==> src/rtl/crc_pkg.sv <==
// Shared CRC32 definitions: word width, checker state encoding and the
// bit-reversal used to turn the LSB-first polynomial into shift-register order.
package crc_pkg;

  localparam int CRC_W = 32;

  typedef enum logic [1:0] {
    IDLE   = 2'd0,
    SHIFT  = 2'd1,
    NEXT   = 2'd2,
    REPORT = 2'd3
  } state_e;

  function automatic logic [CRC_W-1:0] reverse32(input logic [CRC_W-1:0] v);
    logic [CRC_W-1:0] r;
    for (int i = 0; i < CRC_W; i++) begin
      r[i] = v[CRC_W-1-i];
    end
    return r;
  endfunction

endpackage

==> src/rtl/crc_lfsr_step.sv <==
// Combinational CRC32 division step: folds BITS_PER_CYCLE data bits (MSB first)
// into the remainder, feedback taken from r[31] with an implicit x^32 term.
module crc_lfsr_step
  import crc_pkg::*;
#(
  parameter int BITS_PER_CYCLE = 1
) (
  input  logic [CRC_W-1:0]          r_i,
  input  logic [CRC_W-1:0]          poly_i,
  input  logic [BITS_PER_CYCLE-1:0] data_i,
  output logic [CRC_W-1:0]          r_o
);

  logic [CRC_W-1:0] acc;

  always_comb begin
    acc = r_i;
    for (int i = 0; i < BITS_PER_CYCLE; i++) begin
      acc = {acc[CRC_W-2:0], data_i[BITS_PER_CYCLE-1-i]} ^ ({CRC_W{acc[CRC_W-1]}} & poly_i);
    end
    r_o = acc;
  end

endmodule

==> config.mk <==
export PLATFORM = asap7
export DESIGN_NAME = crc_lfsr_step
export DESIGN_NICKNAME = d
export VERILOG_FILES = /design/src/rtl/crc_pkg.sv /design/src/rtl/crc_lfsr_step.sv
export SDC_FILE = /design/constraint.sdc
export NUM_CORES = 1
export LEC_CHECK = 0
export ABC_AREA = 1
export BUFFER_PORTS_ARGS = -buffer_cell BUFx3_ASAP7_75t_R
export CORE_MARGIN = 1.2
export CORE_UTILIZATION = 43
export CORNER = WC
export DETAILED_ROUTE_END_ITERATION = 16
export PLACE_DENSITY = 0.9
export SLEW_MARGIN = 15
export SYNTH_ARGS = -nofsm -noshare
export SYNTH_HDL_FRONTEND = slang
export SYNTH_SLANG_ARGS = --single-unit
==> constraint.sdc <==
# times in ps, capacitances in fF
create_clock -name vclk -period 360
set_input_delay 36 -clock vclk [all_inputs]
set_output_delay 36 -clock vclk [all_outputs]
set_load 1 [all_outputs]
==> metrics.yaml, run 1 <==
initialDrtViolationCount: 5
antenna_cells_inserted: 0
timing.critical_path.arrival_ps: 249
tightest_slew_ps: 102
final-instance-count-excl-fill: 235
portion_of_the_clock_cycle_consumed_by_the_worst_path_in_the_final_layout_pct: 79.0
synthTopCellsByCount: "INVx1, NAND2x2, XOR2x1"
ys_top_cells_by_area: "XOR2x1, NAND2x2, INVx1"
vias_per_cell: 4.38
timing.critical_path.slowest_cell_delay_ps: 69
core_region_area_um2: 27.4
maxSlewHeadroom_pct: 68.1
required_ps: 324
timing.final.setup_violations: 0
floorplan.rows: 19
max_clock_freq_mhz: 3510
gp_congestion: 0.499
nets: 264
initial_core_util_pct: 45.8
wl_m2_um: 61
cts_repair_resize_count: 0
end_point_of_the_critical_path: "r_o[15]"
crit_path_max_fanout: 13
clockBufferCount: 0
synth.lib_cells_used.distinct: 6
route.m3.wl_um: 154
die_w_um: 7.81
route.detailed.wl_per_inst_um: 1.43
post-dp-hpwl_um: 349
critical-path-top-cell-by-count: "BUFx3"
drtPass1Iterations: 2
cp_num_cells: 5
timing.setup.tns_ps: 0
grt_busiest_layer: "M3"
postSynthAreaPerCell_um2: 0.126
number_of_ports_placed_on_the_die_boundary: 97
synthesis.yosys.warnings: 1
netlist_instances: 100
leakage_nw: 242
grt_use_m4_pct: 5.92
yosysTopAreaCell: "XOR2x1"
vdd_drop_max_mv: 1.17
critical_path.startpoint: "r_i[31]"
critical_path.startpoint_type: "primary input"
p_int_mw: 0.0318
slew_violations: 0
track_usage_pct: 7.43
first_global_vias: 1311
register_area_um2: 0
total_switching_power_mw: 0.0203
number_of_max_capacitance_violations_reported: 0
m3_usage_pct: 16.0
rsz0062_at_grt: "false"
grt_start_max_net_pins: 14
slowest_stage: "BUFx5"
post-synth-top-count-cell: "INVx1"
power.combinational.fraction_pct: 100.0
sw_frac_of_total_pct: 38.7
placedCellCount: 235
netlist.area_leader.share_pct: 41.8
totalWireLength_um: 336
synth.net_count: 165
seqPwrFrac_pct: 0
run_status: "completed"
grt_first_pass_wirelength_um: 580
port_buffers: 97
hold_path.startpoint: "r_i[11]"
synth_seq_area_share_pct: 0
ant_nets: 0
crit_buf_inv: 3
die_height_um: 7.81
timing.setup.critical_path_class: "primary input to output pin"
power_density_over_the_cells_nw_per_um2: 2420
pwr-share-clk_pct: 0
worstHoldPathType: "primary input to output pin"
cpLargestDelayFamily: "buffers and inverters"
count_of_sequential_standard_cells: 0
synthesis_to_finish_area_growth_pct: 71.8
via_count: 1029
gr-total-overflow: 0
cts.hold.buffers_added: 0
m4_wire_length_um: 70
synthesis.area_um2: 12.6
fillers: 152
post_cts.repair.setup_buffers: 0
groute.layer.m2.usage_pct: 10.2
hold_violations: 0
cp_cell_sequence: "BUFx3 -> BUFx5 -> NAND2x2 -> XOR2x1 -> BUFx3"
drive_gt1_share_pct: 67.5
timing.critical_path.to_type: "output pin"
dieArea_um2: 60.9
final.min_clock_period_ps: 285
drcViolationCount: 0
power by group through the flow:
stage          combinational (mW)  clock [mW]  sequential, mW
2_1_floorplan              0.0250           0               0
3_3_place_gp               0.0520           0               0
3_5_place_dp               0.0529           0               0
4_1_cts                    0.0530           0               0
5_1_grt                    0.0551           0               0
6_report                   0.0523           0               0
tightest hold or removal path, stage by stage:
cell and delay (ps):
BUFx3 17, INVx1 11, XOR2x1 15, BUFx3 26
cell families (layout without fill, tap and decap cells):
kind of cell	count (synthesis)	after routing	synth area share [%]
buffers and inverters	36	133	19.5
and+or+nand+nor	32	32	36.2
xor gates and xnor gates	32	32	44.3
worst min path at each step:
stage | cells past startpoint | slack (ps) | to
floorplan | 2 | 97 | r_o[0]
global placement | 4 | 141 | r_o[10]
detailed placement | 4 | 142 | r_o[12]
CTS | 4 | 142 | r_o[12]
global route | 4 | 145 | r_o[27]
finish | 4 | 142 | r_o[12]
cell usage in the layout, fill, tap and decap left out:
cell     count
XOR2x2       2
INVx1       32
NAND2x1      2
XOR2x1      30
BUFx2        1
NAND2x2     30
BUFx5        1
BUFx3       97
BUFx6f       2
metrics by stage:
step / worst slack (ps) / power (mW) / area (um^2) / util (%) / hold WS, ps
floorplan: 177 / 0.0250 / 12.6 / - / 97.0
global placement: 76.5 / 0.0520 / 21.6 / 78.7 / 141
detailed placement: 73.5 / 0.0529 / 21.6 / 78.7 / 142
CTS: 73.3 / 0.0530 / 21.6 / 78.7 / 142
global route: 66.7 / 0.0551 / 21.6 / 78.7 / 145
finish: 75.5 / 0.0523 / 21.6 / 78.7 / 142
cell type report:
class	instances	area [um^2]	area share [%]
well taps	38	1.11	5.13
multi-input cells	64	10.1	46.9
repair buffers	101	8.97	41.5
inverters	32	1.40	6.48
routing by layer:
layer / vias to the layer above / share of wire (%)
M1: 413 / -
M2: 460 / 18
M3: 107 / 46
M4: 49 / 21
M5: 0 / 15
M6: 0 / 0
M7: - / 0
(Power assumes the default switching activity.)
==> inputs of run 2 (changes only) <==
--- a/config.mk
+++ b/config.mk
@@ -5,13 +5,13 @@
 export SDC_FILE = /design/constraint.sdc
 export NUM_CORES = 1
 export LEC_CHECK = 0
-export ABC_AREA = 1
+export ABC_AREA = 0
 export BUFFER_PORTS_ARGS = -buffer_cell BUFx3_ASAP7_75t_R
 export CORE_MARGIN = 1.2
-export CORE_UTILIZATION = 43
+export CORE_UTILIZATION = 38
 export CORNER = WC
 export DETAILED_ROUTE_END_ITERATION = 16
-export PLACE_DENSITY = 0.9
+export PLACE_DENSITY = 0.85
 export SLEW_MARGIN = 15
 export SYNTH_ARGS = -nofsm -noshare
 export SYNTH_HDL_FRONTEND = slang
==> constraint.sdc (replaced) <==
# times in ps, capacitances in fF
create_clock -name vclk -period 280
set_input_delay 28 -clock vclk [all_inputs]
set_output_delay 28 -clock vclk [all_outputs]
set_load 1 [all_outputs]
==> metrics.yaml, run 2 <==
register_area_um2: 0  # unchanged
timing.setup.critical_path_class: "primary input to output pin"  # unchanged
antenna_cells_inserted: 0  # unchanged
number_of_max_capacitance_violations_reported: 0  # unchanged
port_buffers: 97  # unchanged
postSynthAreaPerCell_um2: 0.164  # was 0.126 um^2
timing.critical_path.to_type: "output pin"  # unchanged
drive_gt1_share_pct: 80.5  # was 67.5%
stdcell_area_um2: 20.0  # was 21.6 um^2
leakage_nw: 230  # was 242 nW
slew_violations: 0  # unchanged
slowest_stage: "BUFx3"  # was BUFx5
post-dp-hpwl_um: 317  # was 349 um
first_global_vias: 1043  # was 1311
grt_busiest_layer: "M2"  # was M3
clockBufferCount: 0  # unchanged
die_height_um: 7.82  # was 7.81 um
dieArea_um2: 61.2  # was 60.9 um^2
vias_per_cell: 4.56  # was 4.38
route.detailed.wl_per_inst_um: 1.57  # was 1.43 um
synthesis_to_finish_area_growth_pct: 79.4  # was 71.8%
crit_buf_inv: 3  # unchanged
netlist.area_leader.share_pct: 47.0  # was 41.8%
power_mw: 0.0641  # was 0.0523 mW
post_cts.repair.setup_buffers: 0  # unchanged
totalWireLength_um: 317  # was 336 um
synth-xor-area-share_pct: 49.9  # was 44.3%
run_status: "completed"  # unchanged
power_density_over_the_cells_nw_per_um2: 3200  # was 2420 nW/um^2
final-instance-count-excl-fill: 202  # was 235
critical_path.startpoint_type: "primary input"  # unchanged
timing.final.setup_violations: 0  # unchanged
fin_hold_ws_ps: 113  # was 142 ps
timing.critical_path.slowest_cell_delay_ps: 61  # was 69 ps
synthesis.area_um2: 11.2  # was 12.6 um^2
most_common_cell_after_layout_fill_and_taps_aside: "BUFx3"  # unchanged
core_region_area_um2: 27.4  # unchanged
grt_first_pass_wirelength_um: 501  # was 580 um
ys_top_cells_by_area: "XNOR2x1, NAND2x2, BUFx12f"  # was XOR2x1, NAND2x2, INVx1
gp_congestion: 0.496  # was 0.499
worstHoldPathType: "primary input to output pin"  # unchanged
synth_compound_gate_area_share_pct: 0  # unchanged
nets: 231  # was 264
timing.critical_path.arrival_ps: 221  # was 249 ps
synth_simple_gate_area_share_pct: 40.7  # was 36.2%
yosys.area_share.adder_pct: 0  # unchanged
cts.hold.buffers_added: 0  # unchanged
crit_path_max_fanout: 10  # was 13
m3_usage_pct: 11.9  # was 16.0%
placedCellCount: 202  # was 235
rsz0062_at_grt: "false"  # unchanged
number_of_ports_placed_on_the_die_boundary: 97  # unchanged
track_usage_pct: 6.43  # was 7.43%
via_count: 921  # was 1029
synth.net_count: 133  # was 165
drcViolationCount: 0  # unchanged
required_ps: 252  # was 324 ps
cpLargestDelayFamily: "buffers and inverters"  # unchanged
netlist_instances: 68  # was 100
grt_start_max_net_pins: 15  # was 14
floorplan.rows: 19  # unchanged
die_w_um: 7.82  # was 7.81 um
final_util_pct: 73.0  # was 78.7%
critical-path-top-cell-by-count: "BUFx3"  # unchanged
tightest_slew_ps: 103  # was 102 ps
max_clock_freq_mhz: 4010
cts_repair_resize_count: 0  # unchanged
gr-total-overflow: 0  # unchanged
count_of_sequential_standard_cells: 0  # unchanged
hold_violations: 0  # unchanged
portion_of_the_clock_cycle_consumed_by_the_worst_path_in_the_final_layout_pct: 89.0
drtPass1Iterations: 2  # unchanged
grt_use_m4_pct: 3.51  # was 5.92%
placement.cell_area_um2: 20.0  # was 21.6 um^2
final.min_clock_period_ps: 249
ant_nets: 0  # unchanged
synthTopCellsByCount: "NAND2x2, XNOR2x1, BUFx12f"  # was INVx1, NAND2x2, XOR2x1
timing.setup.tns_ps: 0  # unchanged
synth.lib_cells_used.distinct: 5  # was 6
layout.cells.most_common_list: "BUFx3, NAND2x2, XNOR2x1"  # was BUFx3, INVx1, NAND2x2, XOR2x1
initialDrtViolationCount: 1  # was 5
placement.setup.worst_slack_ps: 30.2  # was 73.5 ps
vdd_drop_max_mv: 1.60  # was 1.17 mV
yosysTopAreaCell: "XNOR2x1"  # was XOR2x1
final.setup.worst_slack_ps: 30.7  # was 75.5 ps
initial_core_util_pct: 40.7  # was 45.8%
groute.layer.m2.usage_pct: 12.2  # was 10.2%
synth_seq_area_share_pct: 0  # unchanged
cp_cell_sequence: "BUFx3 -> BUFx3 -> NAND2x2 -> XNOR2x1 -> BUFx3"  # was BUFx3 -> BUFx5 -> NAND2x2 -> XOR2x1 -> BUFx3
combinational_family_with_the_most_area_after_synthesis: "XOR/XNOR gates"  # unchanged
synthesis.yosys.warnings: 1  # unchanged
maxSlewHeadroom_pct: 67.9  # was 68.1%
[run 2: changes by cell type in the layout (fill, tap and decap cells not counted), sizes merged]
cell	change
XNOR2	+32
XOR2	-32
INV	-32
BUF	-1
[run 2: layout make-up]
| cell class | instances | area [um^2] |
|---|---|---|
| fill | 151 | 7.39 |
| timing repair buffer | 100 | 8.81 |
| multi-input combinational | 64 | 10.1 |
| tap | 38 | 1.11 |
[run 2: metal layers]
metal	routed length [um]	vias to the layer above
M2	83	421
M1	-	348
M5	54	0
M6	0	0
M3	126	101
M4	53	51
M7	0	-
[run 2: worst min-delay path: cells and delay by family]
family	cells	cell delay, ps
buf+inv	2	45
xor+xnor	1	11
[run 2: final timing paths]
check | from | to | slack (ps) | cells past startpoint
worst max-delay path | r_i[31] | r_o[15] | 31 | 5
worst min-delay path | r_i[8] | r_o[9] | 113 | 3
[run 2: cell families after synthesis]
group / Yosys count
XOR/XNOR: 32
buffers and inverters: 4
AND/OR/NAND/NOR: 32
[run 2: where the power goes]
group	internal [mW]	switching [mW]	leakage, nW
logic	0.0397	0.0242	230
clock network	0	0	0
registers	0	0	0
total	0.0397	0.0242	230
==> inputs of run 3 (changes only) <==
--- a/config.mk
+++ b/config.mk
@@ -8,10 +8,10 @@
 export ABC_AREA = 0
 export BUFFER_PORTS_ARGS = -buffer_cell BUFx3_ASAP7_75t_R
 export CORE_MARGIN = 1.2
-export CORE_UTILIZATION = 38
+export CORE_UTILIZATION = 30
 export CORNER = WC
 export DETAILED_ROUTE_END_ITERATION = 16
-export PLACE_DENSITY = 0.85
+export PLACE_DENSITY = 0.7
 export SLEW_MARGIN = 15
 export SYNTH_ARGS = -nofsm -noshare
 export SYNTH_HDL_FRONTEND = slang
==> metrics.yaml, run 3 (same netlist as run 2, synthesis figures left out) <==
run_status: "completed"  # unchanged
count_of_sequential_standard_cells: 0  # unchanged
route.detailed.wl_per_inst_um: 1.51  # was 1.57 um
slew_violations: 0  # unchanged
initialDrtViolationCount: 2  # was 1
grt_busiest_layer: "M3"  # was M2
timing.critical_path.arrival_ps: 216  # was 221 ps
slowest_stage: "BUFx6f"  # was BUFx3
crit_path_max_fanout: 10  # unchanged
drive_gt1_share_pct: 80.7  # was 80.5%
portion_of_the_clock_cycle_consumed_by_the_worst_path_in_the_final_layout_pct: 87.3  # was 89.0%
pwr-share-clk_pct: 0  # about the same
critical_path.startpoint_type: "primary input"  # unchanged
first_global_vias: 1127  # was 1043
seqPwrFrac_pct: 0  # about the same
critical-path-top-cell-by-count: "BUFx3"  # unchanged
nets: 233  # was 231
vdd_drop_max_mv: 0.897  # was 1.60 mV
power_mw: 0.0648  # was 0.0641 mW
totalWireLength_um: 317  # unchanged
p_int_mw: 0.0403  # was 0.0397 mW
drcViolationCount: 0  # unchanged
rsz0062_at_grt: "false"  # unchanged
ant_nets: 0  # unchanged
port_buffers: 97  # unchanged
crit_buf_inv: 3  # unchanged
worstHoldPathType: "primary input to output pin"  # unchanged
sw_frac_of_total_pct: 37.5  # was 37.7%
timing.critical_path.to_type: "output pin"  # unchanged
die_height_um: 8.50  # was 7.82 um
placement.setup.worst_slack_ps: 34.6  # was 30.2 ps
layout.cells.most_common_list: "BUFx3, NAND2x2, XNOR2x1"  # unchanged
number_of_max_capacitance_violations_reported: 0  # unchanged
groute.layer.m2.usage_pct: 8.21  # was 12.2%
required_ps: 252  # about the same
die_w_um: 8.50  # was 7.82 um
vias_per_cell: 4.47  # was 4.56
grt_first_pass_wirelength_um: 491  # was 501 um
via_count: 938  # was 921
grt_start_max_net_pins: 11  # was 15
timing.final.setup_violations: 0  # unchanged
max_clock_freq_mhz: 4090  # was 4010 MHz
fillers: 189  # was 151
timing.setup.critical_path_class: "primary input to output pin"  # unchanged
power.combinational.fraction_pct: 100.0  # about the same
antenna_cells_inserted: 0  # unchanged
leakage_nw: 234  # was 230 nW
cts_repair_resize_count: 0  # unchanged
timing.critical_path.slowest_cell_delay_ps: 52  # was 61 ps
gp_congestion: 0.527  # was 0.496
tightest_slew_ps: 65.5  # was 103 ps
cp_cell_sequence: "BUFx3 -> BUFx6f -> NAND2x2 -> XNOR2x1 -> BUFx3"  # was BUFx3 -> BUFx3 -> NAND2x2 -> XNOR2x1 -> BUFx3
m3_usage_pct: 11.1  # was 11.9%
track_usage_pct: 5.41  # was 6.43%
final_util_pct: 56.9  # was 73.0%
drtPass1Iterations: 2  # unchanged
timing.setup.tns_ps: 0  # unchanged
clockBufferCount: 0  # unchanged
register_area_um2: 0  # unchanged
synthesis_to_finish_area_growth_pct: 83.0  # was 79.4%
grt_use_m4_pct: 4.14  # was 3.51%
post-dp-hpwl_um: 324  # was 317 um
gr-total-overflow: 0  # unchanged
maxSlewHeadroom_pct: 79.5  # was 67.9%
total_switching_power_mw: 0.0243  # was 0.0242 mW
dieArea_um2: 72.3  # was 61.2 um^2
number_of_ports_placed_on_the_die_boundary: 97  # unchanged
cts.hold.buffers_added: 0  # unchanged
most_common_cell_after_layout_fill_and_taps_aside: "BUFx3"  # unchanged
final.setup.worst_slack_ps: 35.6  # was 30.7 ps
final.min_clock_period_ps: 244  # was 249 ps
floorplan.rows: 22  # was 19
core_region_area_um2: 35.9  # was 27.4 um^2
initial_core_util_pct: 31.1  # was 40.7%
power_density_over_the_cells_nw_per_um2: 3170  # was 3200 nW/um^2
post_cts.repair.setup_buffers: 0  # unchanged
cpLargestDelayFamily: "buffers and inverters"  # unchanged
hold_violations: 0  # unchanged
-- run 3: final timing paths --
path | start | endpoint | slack [ps] | cells past startpoint
setup / recovery | r_i[31] | r_o[27] | 36 | 5
hold / removal | data_i | r_o[0] | 113 | 3
-- run 3: through the flow --
stage	hold slack, ps	instance area [um^2]	std cells
6_report	113	20.4	210
5_1_grt	114	20.4	210
4_1_cts	113	20.4	210
3_5_place_dp	114	20.4	210
3_3_place_gp	113	20.4	210
2_1_floorplan	67.1	11.2	68
-- run 3: layer usage --
layer / vias to the layer above / wire, um / share of wire (%)
M1: 351 / - / -
M2: 424 / 68 / 21
M3: 113 / 135 / 43
M4: 50 / 59 / 19
M5: 0 / 54 / 17
M6: 0 / 0 / 0
M7: - / 0 / 0
-- run 3: layout make-up --
class	count	area (um^2)	area share (%)
multi-input cells	64	10.1	49.5
well taps	44	1.28	6.28
repair buffers	102	9.04	44.2
-- run 3: power groups by stage --
stage                     clock (mW)  combinational [mW]  sequential (mW)
after CTS                          0              0.0659                0
after global routing               0              0.0679                0
after global placement             0              0.0651                0
final                              0              0.0648                0
after detailed placement           0              0.0657                0
after floorplan                    0              0.0282                0
